**src/rtl/ps2_host_tx_if.sv**
```systemverilog
// Host-side command handshake for the PS/2 host transmitter: byte request in,
// busy/done/error status out.
interface ps2_host_tx_if;
    logic [7:0] tx_data;
    logic       tx_start;
    logic       tx_busy;
    logic       tx_done;
    logic       tx_err;
    logic [1:0] err_code;

    modport master (
        output tx_data, tx_start,
        input  tx_busy, tx_done, tx_err, err_code
    );

    modport slave (
        input  tx_data, tx_start,
        output tx_busy, tx_done, tx_err, err_code
    );
endinterface

```
**src/rtl/ps2_host_tx.sv**
```systemverilog
// PS/2 host-to-device byte transmitter driving open-drain clock/data through OE pins.
// Optional macro PS2_TX_RETRY_EN: retry a failed byte up to twice before reporting an error.
module ps2_host_tx #(
    parameter int INHIBIT_CYC = 10000,
    parameter int TIMEOUT_CYC = 2000000
) (
    input  logic          clk,
    input  logic          rst,
    ps2_host_tx_if.slave  bus,
    input  logic          ps2_clk_in,
    input  logic          ps2_data_in,
    output logic          ps2_clk_oe,
    output logic          ps2_data_oe
);
    localparam int MAX_CYC = (INHIBIT_CYC > TIMEOUT_CYC) ? INHIBIT_CYC : TIMEOUT_CYC;
    localparam int CW      = $clog2(MAX_CYC + 1);
    localparam logic [CW-1:0] INH_LAST = CW'(INHIBIT_CYC - 1);
    localparam logic [CW-1:0] INH_DATA = CW'(INHIBIT_CYC - 2);
    localparam logic [CW-1:0] TMO_LAST = CW'(TIMEOUT_CYC - 1);
    localparam logic [1:0] ERR_TIMEOUT = 2'b01;
    localparam logic [1:0] ERR_NOACK   = 2'b10;

    typedef enum logic [2:0] {
        S_IDLE, S_INHIBIT, S_START, S_DATA, S_ACK, S_RELEASE, S_DONE, S_ERR
    } state_e;

    state_e        state_q, state_d;
    logic [1:0]    clk_sync_q, data_sync_q;
    logic          clk_last_q;
    logic [CW-1:0] cnt_q, cnt_d;
    logic [3:0]    edge_q, edge_d;
    logic [7:0]    data_q, data_d;
    logic [9:0]    frame_q, frame_d;
    logic          clk_oe_q, clk_oe_d, data_oe_q, data_oe_d;
    logic          busy_q, busy_d, done_q, done_d, err_q, err_d;
    logic [1:0]    err_code_q, err_code_d;
    logic          clk_s, data_s, clk_fall, fail, can_retry;
    logic [1:0]    fail_code;

    // Stop bit, odd parity, then data; bit 0 goes out first.
    function automatic logic [9:0] build_frame(input logic [7:0] b);
        return {1'b1, ~^b, b};
    endfunction

    assign clk_s    = clk_sync_q[1];
    assign data_s   = data_sync_q[1];
    assign clk_fall = clk_last_q & ~clk_s;

`ifdef PS2_TX_RETRY_EN
    logic [1:0] retry_q, retry_d;
    assign can_retry = (retry_q != 2'd2);
`else
    assign can_retry = 1'b0;
`endif

    always_comb begin
        state_d    = state_q;
        cnt_d      = cnt_q + 1'b1;
        edge_d     = edge_q;
        data_d     = data_q;
        frame_d    = frame_q;
        clk_oe_d   = clk_oe_q;
        data_oe_d  = data_oe_q;
        busy_d     = busy_q;
        done_d     = 1'b0;
        err_d      = 1'b0;
        err_code_d = err_code_q;
        fail       = 1'b0;
        fail_code  = ERR_TIMEOUT;
`ifdef PS2_TX_RETRY_EN
        retry_d    = retry_q;
`endif
        case (state_q)
            S_IDLE: begin
                clk_oe_d  = 1'b0;
                data_oe_d = 1'b0;
                busy_d    = 1'b0;
                if (bus.tx_start) begin
                    state_d    = S_INHIBIT;
                    data_d     = bus.tx_data;
                    frame_d    = build_frame(bus.tx_data);
                    clk_oe_d   = 1'b1;
                    busy_d     = 1'b1;
                    err_code_d = 2'b00;
`ifdef PS2_TX_RETRY_EN
                    retry_d    = 2'd0;
`endif
                end
            end
            S_INHIBIT: begin
                // Start bit goes low one cycle before the clock is released.
                if (cnt_q == INH_DATA) data_oe_d = 1'b1;
                if (cnt_q == INH_LAST) begin
                    state_d   = S_START;
                    clk_oe_d  = 1'b0;
                    data_oe_d = 1'b1;
                end
            end
            S_START, S_DATA: begin
                if (clk_fall) begin
                    data_oe_d = ~frame_q[0];
                    frame_d   = {1'b1, frame_q[9:1]};
                    edge_d    = (state_q == S_START) ? 4'd1 : edge_q + 4'd1;
                    if (state_q == S_START) state_d = S_DATA;
                    else if (edge_q == 4'd9) state_d = S_ACK;
                end else if (cnt_q == TMO_LAST) begin
                    fail = 1'b1;
                end
            end
            S_ACK: begin
                data_oe_d = 1'b0;
                if (clk_fall) begin
                    if (!data_s) begin
                        state_d = S_RELEASE;
                    end else begin
                        fail      = 1'b1;
                        fail_code = ERR_NOACK;
                    end
                end else if (cnt_q == TMO_LAST) begin
                    fail = 1'b1;
                end
            end
            S_RELEASE: begin
                if (clk_s && data_s) begin
                    state_d = S_DONE;
                    done_d  = 1'b1;
                    busy_d  = 1'b0;
                end else if (cnt_q == TMO_LAST) begin
                    fail = 1'b1;
                end
            end
            S_DONE:  state_d = S_IDLE;
            S_ERR: begin
                state_d   = S_IDLE;
                clk_oe_d  = 1'b0;
                data_oe_d = 1'b0;
            end
            default: state_d = S_IDLE;
        endcase

        if (fail) begin
            if (can_retry) begin
                state_d   = S_INHIBIT;
                clk_oe_d  = 1'b1;
                data_oe_d = 1'b0;
                frame_d   = build_frame(data_q);
`ifdef PS2_TX_RETRY_EN
                retry_d   = retry_q + 2'd1;
`endif
            end else begin
                state_d    = S_ERR;
                err_d      = 1'b1;
                busy_d     = 1'b0;
                err_code_d = fail_code;
                clk_oe_d   = 1'b0;
                data_oe_d  = 1'b0;
            end
        end

        // Our own inhibit pulls the clock low, so that fall must not restart the inhibit count.
        if (state_d != state_q || (clk_fall && state_q != S_INHIBIT) ||
            state_q == S_IDLE || state_q == S_DONE || state_q == S_ERR) begin
            cnt_d = '0;
        end
    end

    always_ff @(posedge clk) begin
        clk_sync_q  <= {clk_sync_q[0], ps2_clk_in};
        data_sync_q <= {data_sync_q[0], ps2_data_in};
        clk_last_q  <= clk_s;
        data_q      <= data_d;
        frame_q     <= frame_d;
        if (!rst) begin
            state_q    <= S_IDLE;
            cnt_q      <= '0;
            edge_q     <= 4'd0;
            clk_oe_q   <= 1'b0;
            data_oe_q  <= 1'b0;
            busy_q     <= 1'b0;
            done_q     <= 1'b0;
            err_q      <= 1'b0;
            err_code_q <= 2'b00;
`ifdef PS2_TX_RETRY_EN
            retry_q    <= 2'd0;
`endif
        end else begin
            state_q    <= state_d;
            cnt_q      <= cnt_d;
            edge_q     <= edge_d;
            clk_oe_q   <= clk_oe_d;
            data_oe_q  <= data_oe_d;
            busy_q     <= busy_d;
            done_q     <= done_d;
            err_q      <= err_d;
            err_code_q <= err_code_d;
`ifdef PS2_TX_RETRY_EN
            retry_q    <= retry_d;
`endif
        end
    end

    assign ps2_clk_oe   = clk_oe_q;
    assign ps2_data_oe  = data_oe_q;
    assign bus.tx_busy  = busy_q;
    assign bus.tx_done  = done_q;
    assign bus.tx_err   = err_q;
    assign bus.err_code = err_code_q;
endmodule

```
**src/flat_wrapper.sv**
```systemverilog
// flat-port wrapper written by rule: the top's interface ports become plain ports
module ps2_host_tx_flat 
#(
    parameter int INHIBIT_CYC = 10000,
    parameter int TIMEOUT_CYC = 2000000
)
  (clk, rst, ps2_clk_in, ps2_data_in, ps2_clk_oe, ps2_data_oe, bus_tx_data, bus_tx_start, bus_tx_busy, bus_tx_done, bus_tx_err, bus_err_code);
  ps2_host_tx_if bus_i ();
  input  logic clk;
  input  logic rst;
  input  logic ps2_clk_in;
  input  logic ps2_data_in;
  output logic ps2_clk_oe;
  output logic ps2_data_oe;
  input wire logic [$bits(bus_i.tx_data)-1:0] bus_tx_data;
  input wire logic [$bits(bus_i.tx_start)-1:0] bus_tx_start;
  output wire logic [$bits(bus_i.tx_busy)-1:0] bus_tx_busy;
  output wire logic [$bits(bus_i.tx_done)-1:0] bus_tx_done;
  output wire logic [$bits(bus_i.tx_err)-1:0] bus_tx_err;
  output wire logic [$bits(bus_i.err_code)-1:0] bus_err_code;
  assign bus_i.tx_data = bus_tx_data;
  assign bus_i.tx_start = bus_tx_start;
  assign bus_tx_busy = bus_i.tx_busy;
  assign bus_tx_done = bus_i.tx_done;
  assign bus_tx_err = bus_i.tx_err;
  assign bus_err_code = bus_i.err_code;
  ps2_host_tx #(.INHIBIT_CYC(INHIBIT_CYC), .TIMEOUT_CYC(TIMEOUT_CYC)) u_core (.clk(clk), .rst(rst), .bus(bus_i), .ps2_clk_in(ps2_clk_in), .ps2_data_in(ps2_data_in), .ps2_clk_oe(ps2_clk_oe), .ps2_data_oe(ps2_data_oe));
endmodule
```
**config.mk**
```make
export PLATFORM = asap7
export DESIGN_NAME = ps2_host_tx_flat
export DESIGN_NICKNAME = d
export VERILOG_FILES = /design/src/rtl/ps2_host_tx_if.sv /design/src/rtl/ps2_host_tx.sv /design/src/flat_wrapper.sv
export SDC_FILE = /design/constraint.sdc
export NUM_CORES = 1
export LEC_CHECK = 0
export BUFFER_PORTS_ARGS = -buffer_cell BUFx2_ASAP7_75t_R
export CAP_MARGIN = 20
export CORE_MARGIN = 1
export CORE_UTILIZATION = 54
export CORNER = WC
export DETAILED_ROUTE_END_ITERATION = 7
export PLACE_DENSITY_LB_ADDON = 0.1
export SKIP_LAST_GASP = 1
export SYNTH_ARGS = -nofsm -noshare
export SYNTH_HDL_FRONTEND = slang
export SYNTH_SLANG_ARGS = --single-unit
```
**constraint.sdc**
```tcl
# times in ps, capacitances in fF
create_clock -name clk -period 545 [get_ports clk]
set_input_delay 27.25 -clock clk [delete_from_list [all_inputs] [get_ports clk]]
set_output_delay 27.25 -clock clk [all_outputs]
set_load 1 [all_outputs]
```
; ---- After elaboration in Yosys (flattened, before gate mapping)
; Index checks and enable logic that the tools add are counted.
[totals]
ff_bits = 50
out_inout_bits = 7
elab_cells = 100
[op_classes]
addsub = 2
n_eq_ne = 18
muxes = 37
bitwise = 4
n_reduce_logical = 26
[op_table]
columns = operator, n
row1 = equality test 21 x 14 -> 1 bit (second input constant), 2
row2 = two-way mux 3 bit, 9
row3 = adder 21 x 1 -> 21 bit (second input constant), 1
row4 = equality test 21 bit (second input constant), 1
row5 = two-way mux 10 bit, 2
row6 = case mux 10 bit (2 select lines), 1
row7 = case mux 3 bit (6 select lines), 1
row8 = two-way mux 1 bit, 13
row9 = equality test 3 bit (second input constant), 4
row10 = two-way mux 2 bit, 6
row11 = AND reduction 2 bit, 5
row12 = case mux 1 bit (3 select lines), 3
row13 = nonzero test 2 bit, 4
row14 = OR reduction 2 bit, 4
row15 = XNOR reduction 8 bit, 1
row16 = equality test 3 x 2 -> 1 bit (second input constant), 2
row17 = inequality test 2 x 1 -> 1 bit (second input constant), 3
row18 = inequality test 3 x 1 -> 1 bit (second input constant), 2
row19 = AND reduction 3 bit, 2
row20 = nonzero test 3 bit, 2
row21 = adder 4 x 1 -> 4 bit (second input constant), 1
row22 = equality test 4 bit (second input constant), 1
row23 = logical OR 1 bit, 4
row24 = two-way mux 4 bit, 1
row25 = other kinds (9), 12

; ---- Depth between registers and ports, before layout
; Gate-level depths: netlist of run 1.
[depth]
ltp_word = 12
ltp_mapped = 10

; ---- Least setup slack after synthesis of run 1
; No wires, ideal clock.
[synth_path]
kind = reg2reg
from = register u_core.cnt_q[1]
to = register u_core.cnt_q[19]
t_arrival_ps = 568.5
setup_slack_ps = -50.3
path_stages_with_launch = 10
n_path_buf = 2
period_less_slack_ps = 595.3
path_cell_list = DFFHQNx1 > OR4x1 > BUFx6f > OR3x2 > OR5x2 > OR3x2 > OR3x1 > NAND2x1 > OA211x2 > BUFx6f
[synth_via]
elab_chain_len = 11
word_cells_on_any_way = 17
[synth_rtl]
columns = element, line_no
row1 = from (decl), ps2_host_tx.sv:30  ; logic [CW-1:0] cnt_q, cnt_d;
row2 = from (signal assigned), ps2_host_tx.sv:188  ; cnt_q <= cnt_d;
row3 = equality test 21 bit, "ps2_host_tx.sv:106, ps2_host_tx.sv:119, ps2_host_tx.sv:128"
row4 = two-way mux 1 bit, "ps2_host_tx.sv:106, ps2_host_tx.sv:119, ps2_host_tx.sv:128"
row5 = "two-way mux 1 bit, on equally long branches", "ps2_host_tx.sv:124, ps2_host_tx.sv:100, ps2_host_tx.sv:112"
row6 = case mux 1 bit (3 select lines), ps2_host_tx.sv:73  ; case (state_q)
row7 = two-way mux 3 bit, ps2_host_tx.sv:141  ; if (fail) begin
row8 = inequality test 3 bit, ps2_host_tx.sv:161  ; if (state_d != state_q || (clk_fall && state_q != S_INHIBIT) ||
row9 = logical OR 1 bit (2 in series), ps2_host_tx.sv:161
row10 = logical OR 1 bit (2 in series), ps2_host_tx.sv:162  ; state_q == S_IDLE || state_q == S_DONE || state_q == S_ERR) begin
row11 = OR reduction 2 bit (no source line), n/a
; Several ways; a longest one is shown, not always the timed one.
; A chain may end at the register's enable or synchronous reset.

; ---- Final worst setup path of run 1
[layout_path]
from = register u_core.cnt_q[0]
to = register u_core.cnt_q[19]
; Same word-level chain as after synthesis.

==> run_results.csv, run 1 <==
group,metric,value,unit
synthesis,yosysWarnings,1,
critical_path,worstRegToRegCells,7,
synthesis,synth.avg_cell_area,0.130,µm²
synthesis,yosysTopAreaCellShare,39.5,%
detailed_routing,drc,0,
clock_network,cts_tree,"built",
die,pin_count,20,
final_layout,design_area,41.6,µm²
final_layout,antenna_cells,0,
detailed_routing,wire_per_inst,1.57,µm
synthesis,seq_area_frac_synth,39.5,%
critical_path,crit_path_start_kind,"flip-flop",
clock_network,path_clk_slew,67,ps
die,num_rows,30,
detailed_routing,drt_iter0_drc,66,
timing,whs,4.14,ps
timing,slew_violations,0,
power,p_total,0.160,mW
power,pwr_density_cell,3850,nW/µm²
hold_path,hp-class,"primary input to flip-flop",
run_status,outcome,"complete, no violations",
synthesis,postSynthCellCount,279,
timing,worst_pin_slew,197,ps
critical_path,arrival,586,ps
placed_design,place_hpwl,469,µm
die,die_area,104,µm²
timing,fin_skew,10.1,ps
synthesis,syn_nets,292,
final_layout,area_growth,14.9,%
placed_design,place_area,39.7,µm²
clock_network,cts_sinks,49,
clock_network,cts_resized,0,
clock_network,ctsLongestPathBuffers,2,
placed_design,dp.cells,364,
synthesis,synth_area,36.2,µm²
detailed_routing,drtPass1Iterations,3,
global_route,grt_pass1_wl,1.03,mm
die,core-area,66.0,µm²
critical_path,end_kind,"flip-flop",
synthesis,synth_cell_types,29,
timing,tns,0,ps
synthesis,synthTopCellsByArea,"DFFHQNx1 (39%), NAND2x1 (7.2%), OA211x2 (5.5%)",
final_layout,stdcell_count,385,
detailed_routing,ant_nets,0,
detailed_routing,wirelength,603,µm
placed_design,io_buffers,19,
global_route,gr-total-overflow,0,
synthesis,ys_ff_latch,49,
timing,setup_viol_count_final,0,
timing,layout_min_cycle_time,524,ps
hold_path,min_path_cells,4,
power,ir_worst_vdd,1090,µV
clock_network,cts_made_buffers,5,
timing,hold_viol_final,0,
power,p_leak,523,nW
timing,finalCritPeriodShare,96.2,%
clock_network,clock_latency,84,ps
timing,fmax,1910,MHz
die,chipHeight,10.2,µm
timing,slew_headroom,38.6,%
detailed_routing,vias,2574,
critical_path,worstPathRequired,607,ps
timing,rsz0062_at_grt,"no",
die,start_util,54.8,%
die,die_x,10.2,µm
global_route,grt_pass1_vias,2401,
critical_path,worst-setup-path-type,"flip-flop to flip-flop",
final_layout,layout-drive-gt1-share,39.1,%
clock_network,h-tree-depth,2,
synthesis,yosysTopAreaCell,"DFFHQNx1",
placed_design,gp_congestion,0.581,
critical_path,cp_max_fo,6,
final_layout,nets,338,
detailed_routing,via_per_inst,6.69,
job,drv_cap,0,
global_route,grt_max_degree,22,
clock_network,root_buffer,"BUFx2",
global_route,grtUsageTotal,7.76,%
clock_network,postCtsSetupBuffers,0,
[synth_stat cells]
cell type and number:
OAI22x1 1, INVx1 26, NOR3x1 1, AND3x1 22, OR3x2 2, NAND2x1 30, OR2x4 4, DFFHQNx1 49
AO21x1 5, BUFx2 11, NOR2x1 9, OR3x1 17, OR5x2 2, AOI21x1 9, OA211x2 17, AND5x1 4
AO22x1 1, BUFx6f 2, OAI21x1 6, OR4x1 6, OR2x2 4, OA21x2 17, AO32x1 1, XOR2x2 3
AND4x1 7, NAND3x1 2, XNOR2x2 7, AOI211x1 2, AND2x2 12
[report_power, final]
group          total (mW)  internal (mW)  switching, mW
Combinational      0.0196         0.0107        0.00853
Sequential         0.0910         0.0882        0.00267
Clock              0.0496         0.0244         0.0251
Total               0.160          0.123         0.0363
[routing by layer]
metal | vias up | track usage, % | wire length [µm] | part of all wire (%)
M6 | 0 | 0 | 0 | 0
M4 | 17 | 2.26 | 49 | 8.1
M2 | 1376 | 18.7 | 261 | 43
M3 | 123 | 15.0 | 280 | 46
M7 | - | 0 | 0 | 0
M1 | 1058 | - | - | -
M5 | 0 | 1.81 | 11 | 1.8
[area by class of cell]
cell class	instances	area [µm²]
Fill cell	368	24.5
Timing Repair Buffer	52	3.82
Sequential cell	49	14.3
Inverter	26	1.14
Tap cell	60	1.75
Multi-Input combinational cell	191	19.7
Clock buffer	7	0.919
[placed cells by master, fill, tap and decap left out, drive strengths merged, types with 6 or more instances in the layout]
master	instances
OR4	6
AND3	22
OR2	8
AND2	12
OAI21	6
NOR2	9
OA211	17
BUF	59
DFFHQN	49
OA21	17
OR3	19
AND4	7
NAND2	30
AOI21	9
INV	26
XNOR2	7
[final timing paths]
| kind | to | slack (ps) | from |
|---|---|---|---|
| worst max-delay path | u_core.cnt_q[19] | 21 | u_core.cnt_q[0] |
| worst min-delay path | u_core.frame_q[4] | 4 | bus_tx_data[4] |
| worst max register to register | u_core.cnt_q[19] | 21 | u_core.cnt_q[0] |
| worst min register to register | u_core.clk_sync_q[1] | 62 | u_core.clk_sync_q[0] |
[registers in the layout (all words and copies together) (netlist names)]
| register | flops |
|---|---|
| u_core.data_sync_q | 2 |
| u_core.cnt_q | 21 |
| u_core.clk_last_q | 1 |
| u_core.bus.tx_err | 1 |
| u_core.bus.tx_done | 1 |
| u_core.edge_q | 4 |
| u_core.ps2_data_oe | 1 |
| u_core.clk_sync_q | 2 |
| u_core.bus.err_code | 2 |
| u_core.ps2_clk_oe | 1 |
| u_core.state_q | 3 |
| u_core.bus.tx_busy | 1 |
| u_core.frame_q | 9 |
[kinds of logic after synthesis]
group / synth area share [%]
and+or+nand+nor: 31.6
AOI/OAI and AO/OA: 18.4
DFF: 39.5
buffers and inverters: 6.16
xor gates and xnor gates: 4.43
[worst max-delay path, cell delays in order, from the launching register on]
cell	delay, ps
DFFHQNx1	95
OR4x1	61
OR3x2	56
OR5x2	101
OR3x2	74
OR3x1	56
NAND2x1	17
OA211x2	41
[timing repair]
item	4_1_cts	5_1_grt
hold endpoints to repair	15	3
endpoints found under the setup margin	0	0
hold buffers	11	3
[per-stage QoR]
stage	utilization [%]	setup slack, ps
CTS	62.6	18.4
detailed placement	60.0	29.6
finish	63.0	20.9
global placement	60.0	32.8
floorplan	-	-49.5
global route	63.0	6.84
Note: power is estimated with default switching activity, not from simulation.
==> run 2, diff against run 1 <==
Settings changed: ABC_AREA set to 1, CORE_MARGIN 1 to unset, CORE_UTILIZATION 54 to 55.
==> run 2 against run 1 <==
Net effect:
- sequential power rose by 0.8%
- wire length rose by 4.5%
- fmax rose by 0.76%
- die area rose by 16%
- sequential share of layout area fell by 5.7 points
- register-to-register slack improved by 4 ps
- clock power fell by 16%
- first-iteration DRC count fell by 29%
- clock skew fell by 0.48 ps
- synthesized cell count rose by 22%
- final area rose by 20%
- count of clock-buffer cells in the layout fell by 1
- critical path type unchanged
- largest cell class unchanged
- largest power group unchanged
==> run_results.csv, run 2 <==
group,metric,value,unit
synthesis,synth_cell_types,36,
clock_network,cts_tree,"built",
synthesis,ys.flop_type,"DFFHQNx1",
timing,fin_ws,24.8,ps
final_layout,final-seq-area,14.3,µm²
critical_path,worstPathRequired,608,ps
die,die_x,11.0,µm
timing,slew_violations,0,
global_route,grtUsageTotal,6.69,%
global_route,grt_pass1_vias,2571,
final_layout,fillers,455,
critical_path,crit_slowest_cell,"DFFHQNx1",
global_route,gr-total-overflow,0,
die,core-area,77.0,µm²
synthesis,synth.avg_cell_area,0.130,µm²
synthesis,yosysWarnings,1,
timing,finalCritPeriodShare,95.5,%
timing,layout_min_cycle_time,520,ps
final_layout,multi_input_area,26.0,µm²
critical_path,critPathMaxStageDelay,122,ps
timing,setup_viol_count_final,0,
placed_design,pre_cts_ws,14.0,ps
timing,fin_skew,9.60,ps
critical_path,cp_common_cell,"NOR2x1",
detailed_routing,wirelength,630,µm
synthesis,synth_common_cells,"DFFHQNx1 (49), INVx1 (44), NAND2x1 (41), NOR2x1 (39), NOR2x2 (23)",
final_layout,stdcell_count,460,
final_layout,layout_commonest_cell,"BUFx2",
synthesis,seq_area_frac_synth,32.3,%
synthesis,ys_ff_latch,49,
timing,rsz0062_at_grt,"no",
synthesis,yosysMostFrequentCell,"DFFHQNx1",
critical_path,crit_path_start_kind,"flip-flop",
detailed_routing,drtPass1Iterations,4,
timing,hold_viol_final,0,
die,num_rows,32,
global_route,grt_pass1_wl,1.08,mm
detailed_routing,drc,0,
critical_path,end_kind,"flip-flop",
critical_path,worst-setup-path-type,"flip-flop to flip-flop",
detailed_routing,ant_nets,0,
timing,fmax,1920,MHz
synthesis,yosysTopAreaCell,"DFFHQNx1",
clock_network,cts_sinks,49,
detailed_routing,drt_iter0_drc,47,
run_status,outcome,"complete, no violations",
global_route,grt_max_degree,19,
detailed_routing,wire_per_inst,1.37,µm
clock_network,h-tree-depth,2,
detailed_routing,via_per_inst,5.80,
timing,tns,0,ps
final_layout,design_area,49.8,µm²
synthesis,postSynthCellCount,339,
clock_network,ctsLongestPathBuffers,2,
timing,worst_pin_slew,220,ps
die,pin_count,20,
power,p_leak,606,nW
job,drv_cap,0,
placed_design,place_hpwl,496,µm
detailed_routing,dr_wl_m3,318,µm
die,chipHeight,11.0,µm
power,p_total,0.157,mW
clock_network,path_clk_slew,71,ps
power,ir_worst_vdd,1140,µV
final_layout,layout-drive-gt1-share,37.9,%
critical_path,path_cells,"BUFx2, NAND3x1, NOR2x1, NOR2x1, NAND2x1, NOR2x1, NAND2x1, OAI21x1, NAND2x2, NAND3x2, BUFx6f, NOR2x2",
final_layout,top_register,"u_core.cnt_q",
detailed_routing,m4WireLength,32,µm
detailed_routing,vias,2668,
timing,slew_headroom,31.3,%
clock_network,root_buffer,"BUFx2",
critical_path,arrival,583,ps
final_layout,mostFrequentLayoutCells,"BUFx2 (59), DFFHQNx1 (48), INVx1 (44)",
synthesis,synth_area,44.2,µm²
placed_design,gp_congestion,0.591,
die,die_area,120,µm²
synthesis,syn_nets,352,
clock_network,cts_made_buffers,5,
placed_design,io_buffers,19,
synthesis,synthTopCellsByArea,"DFFHQNx1 (32%), NAND2x1 (8.1%), NOR2x1 (7.7%)",
clock_network,clock_latency,86,ps
final_layout,fin_util,64.8,%
detailed_routing,drt-m2-wl,262,µm
final_layout,top_regs,"u_core.cnt_q (21), u_core.frame_q (9), u_core.edge_q (4)",
placed_design,place_area,47.4,µm²
hold_path,hp-class,"primary input to flip-flop",
synthesis,yosysTopAreaCellShare,32.3,%
final_layout,area_growth,12.8,%
die,start_util,57.4,%
timing,whs,12.3,ps
final_layout,nets,408,
power,pwr_density_cell,3150,nW/µm²
synthesis,synthArstFlopShare,0,%
critical_path,cp_max_fo,13,
placed_design,dp.cells,430,
final_layout,largest_reg_flops,21,
final_layout,antenna_cells,0,
==> run 2: changes by cell type in the layout (fill, tap and decap cells not counted), sizes merged, moves of 5 or more <==
cell / change
AND3: -13
AO21: +13
BUF: +6
INV: +25
NAND2: +12
NAND3: +13
NOR2: +53
OA211: -16
OR2: -8
OR3: -13
OR4: -5
XOR2: +15
==> run 2: cell type report <==
cell class | count | share of cell area (%)
tap | 64 | 3.74
sequential | 49 | 28.7
inverter | 49 | 4.91
timing repair buffer | 59 | 9.13
clock inverter | 2 | 0.292
multi-input combinational | 231 | 52.1
clock buffer | 6 | 1.14
==> run 2: worst paths after layout <==
check	depth (start not counted)	end	slack, ps	from
worst min register to register	1	u_core.data_sync_q[1]	62	u_core.data_sync_q[0]
worst min-delay path	4	u_core.data_sync_q[0]	12	ps2_data_in
worst max register to register	12	u_core.cnt_q[4]	25	u_core.state_q[0]
worst max-delay path	12	u_core.cnt_q[4]	25	u_core.state_q[0]
==> run 2: critical path, delay by kind of cell (launching register included) <==
family | cells | cell delay, ps
buf+inv | 2 | 109
compound gates | 1 | 24
simple gates | 9 | 233
flops | 1 | 122
==> run 2: metal layers <==
metal	share of wire, %	global-route usage, %
M2	42	14.6
M3	50	14.1
M4	5.1	1.66
M5	2.5	1.90
M6	0	0
M7	0	0
==> run 2: what timing repair did <==
action	in CTS	in global routing
gates resized for setup	1	1
setup buffers	0	6
endpoints found under the hold margin	17	3
pin swaps	0	2
hold buffers	15	1
endpoints found under the setup margin	1	19
==> run 2: logic make-up after synthesis <==
logic type | share of synthesized area, %
AOI/OAI and AO/OA | 12.4
xor gates and xnor gates | 8.34
buffers and inverters | 8.94
DFF | 32.3
and+or+nand+nor | 38.0
==> run 2: report_power, final <==
group / switching (mW) / internal (mW) / total, mW
sequential: 0.00326 / 0.0883 / 0.0917
clock: 0.0269 / 0.0148 / 0.0418
combinational: 0.0109 / 0.0124 / 0.0238
total: 0.0411 / 0.116 / 0.157
==> run 3, diff against run 2 <==
Settings changed: CORE_ASPECT_RATIO set to 0.6.
==> run 3 against run 2 <==
Net effect:
- global-route usage is 0.63 points higher
- sequential share of layout area is 1.1 points higher
- setup slack worse by 4.6 ps
- clock skew is 4.2 ps lower
- non-clock buffer count decreased by 18
- final area fell by 3.6%
- core utilization down 2.9 points
- combinational power decreased by 5%
- critical path type unchanged
- largest power group unchanged
- highest routed layer unchanged
==> run_results.csv, run 3 (synthesized netlist as in run 2, its figures left out) <==
group,metric,value,unit
timing,hold_viol_final,0,
power,p_leak,580,nW
critical_path,end_kind,"flip-flop",
clock_network,h-tree-depth,2,
clock_network,cts_sinks,49,
placed_design,dp.cells,413,
global_route,grtUsageTotal,7.32,%
run_status,outcome,"complete, no violations",
timing,rsz0062_at_grt,"no",
detailed_routing,drt-m2-wl,335,µm
critical_path,worst-setup-path-type,"flip-flop to flip-flop",
final_layout,fillers,426,
final_layout,top_register,"u_core.cnt_q",
final_layout,antenna_cells,0,
final_layout,layout_commonest_cell,"DFFHQNx1",
job,drv_cap,0,
final_layout,mostFrequentLayoutCells,"DFFHQNx1 (47), INVx1 (44), NAND2x1 (41)",
critical_path,reg2reg_to,"u_core.cnt_q[3]",
placed_design,io_buffers,19,
clock_network,path_clk_slew,38,ps
detailed_routing,via_per_inst,6.24,
clock_network,cts_made_buffers,5,
global_route,gr-total-overflow,0,
final_layout,layout-drive-gt1-share,35.0,%
clock_network,root_buffer,"BUFx4",
timing,fmax,1910,MHz
hold_path,hp-class,"primary input to flip-flop",
critical_path,cp_max_fo,7,
die,core-area,77.6,µm²
placed_design,place_hpwl,530,µm
die,chipHeight,8.94,µm
hold_path,min_path_cells,3,
hold_path,hold_start,"bus_tx_data[3]",
global_route,grt_pass1_wl,1.12,mm
critical_path,rrSetupSlack,20,ps
critical_path,crit_path_start_kind,"flip-flop",
power,pwr_density_cell,3250,nW/µm²
detailed_routing,drtPass1Iterations,4,
clock_network,clock_latency,83,ps
final_layout,area_growth,8.67,%
clock_network,cts_tree,"built",
die,start_util,56.9,%
final_layout,stdcell_count,427,
timing,slew_violations,0,
final_layout,top_regs,"u_core.cnt_q (21), u_core.frame_q (9), u_core.edge_q (4)",
detailed_routing,wire_per_inst,1.55,µm
timing,layout_min_cycle_time,525,ps
critical_path,worstPathRequired,608,ps
detailed_routing,m4WireLength,45,µm
clock_network,ctsLongestPathBuffers,2,
detailed_routing,drc,0,
clock_network,postCtsSetupBuffers,0,
final_layout,nets,390,
die,num_rows,25,
placed_design,gp_congestion,0.524,
final_layout,design_area,48.0,µm²
critical_path,arrival,588,ps
die,die_area,121,µm²
global_route,grt_pass1_vias,2505,
timing,setup_viol_count_final,0,
detailed_routing,ant_nets,0,
detailed_routing,drt_iter0_drc,67,
power,ir_worst_vdd,1090,µV
critical_path,rr_startpoint,"u_core.state_q[1]",
die,pin_count,20,
critical_path,worstRegToRegCells,12,
timing,slew_headroom,63.0,%
timing,finalCritPeriodShare,96.3,%
power,p_total,0.156,mW
timing,tns,0,ps
detailed_routing,wirelength,663,µm
detailed_routing,dr_wl_m3,270,µm
placed_design,place_area,46.8,µm²
timing,fin_skew,5.40,ps
final_layout,fin_util,61.9,%
detailed_routing,vias,2665,
die,die_x,13.6,µm
global_route,grt_max_degree,19,
hold_path,hold_end,"u_core.frame_q[3]",
timing,worst_pin_slew,118,ps
final_layout,largest_reg_flops,21,
## run 3: cell count changes in the layout (fill, tap and decap cells not counted), sizes merged
cell	previous run	this run
BUF	65	48
INV	51	49
## run 3: worst max-delay path, cell delays in order, from the launching register on
cell and delay [ps]:
DFFHQNx2 129, INVx1 50, NAND3x1 34, NOR2x1 37
NOR2x1 37, NAND2x1 26, NOR2x1 20, NAND2x1 23
OAI21x1 24, NAND2x2 28, NAND3x2 20, BUFx3 54
NOR2x2 19
## run 3: metal layers
metal / GRT usage, % / share of wire, % / up-vias
M1: - / - / 1137
M2: 19.5 / 51 / 1406
M3: 12.3 / 41 / 105
M4: 2.50 / 6.8 / 17
M5: 1.51 / 1.7 / 0
M6: 0 / 0 / 0
M7: 0 / 0 / -
## run 3: repair_timing
action	in CTS	in global routing
setup endpoints to repair	0	16
endpoints found under the hold margin	8	0
gates resized for setup	0	2
hold buffers	7	0
## run 3: layout make-up
| type | count | area [µm²] | share of cell area (%) |
|---|---|---|---|
| Clock buffer | 7 | 0.700 | 1.46 |
| Inverter | 49 | 2.45 | 5.10 |
| Multi-Input combinational cell | 231 | 26.0 | 54.1 |
| Sequential cell | 49 | 14.3 | 29.8 |
| Tap cell | 50 | 1.46 | 3.03 |
| Timing Repair Buffer | 41 | 3.15 | 6.56 |
## run 3: worst max-delay path by stage
stage | slack (ps) | end | start | cells past startpoint
6_report | 20 | u_core.cnt_q[3] | u_core.state_q[1] | 12
5_1_grt | 0.02 | u_core.cnt_q[4] | u_core.cnt_q[1] | 11
4_1_cts | 1 | u_core.cnt_q[3] | u_core.state_q[0] | 12
3_5_place_dp | 8 | u_core.cnt_q[3] | u_core.state_q[0] | 12
3_3_place_gp | 13 | u_core.cnt_q[3] | u_core.state_q[0] | 11
2_1_floorplan | 45 | u_core.cnt_q[0] | u_core.cnt_q[0] | 11
## run 3: power breakdown
part,switching [mW],internal (mW)
sequential,0.00341,0.0883
clock,0.0247,0.0170
combinational,0.0107,0.0116
## run 3: metrics by stage
step	hold slack, ps	setup slack [ps]
finish	8.90	20.2
global route	4.53	0.0160
CTS	6.63	1.26
detailed placement	36.3	7.79
global placement	36.5	13.1
floorplan	11.2	45.1
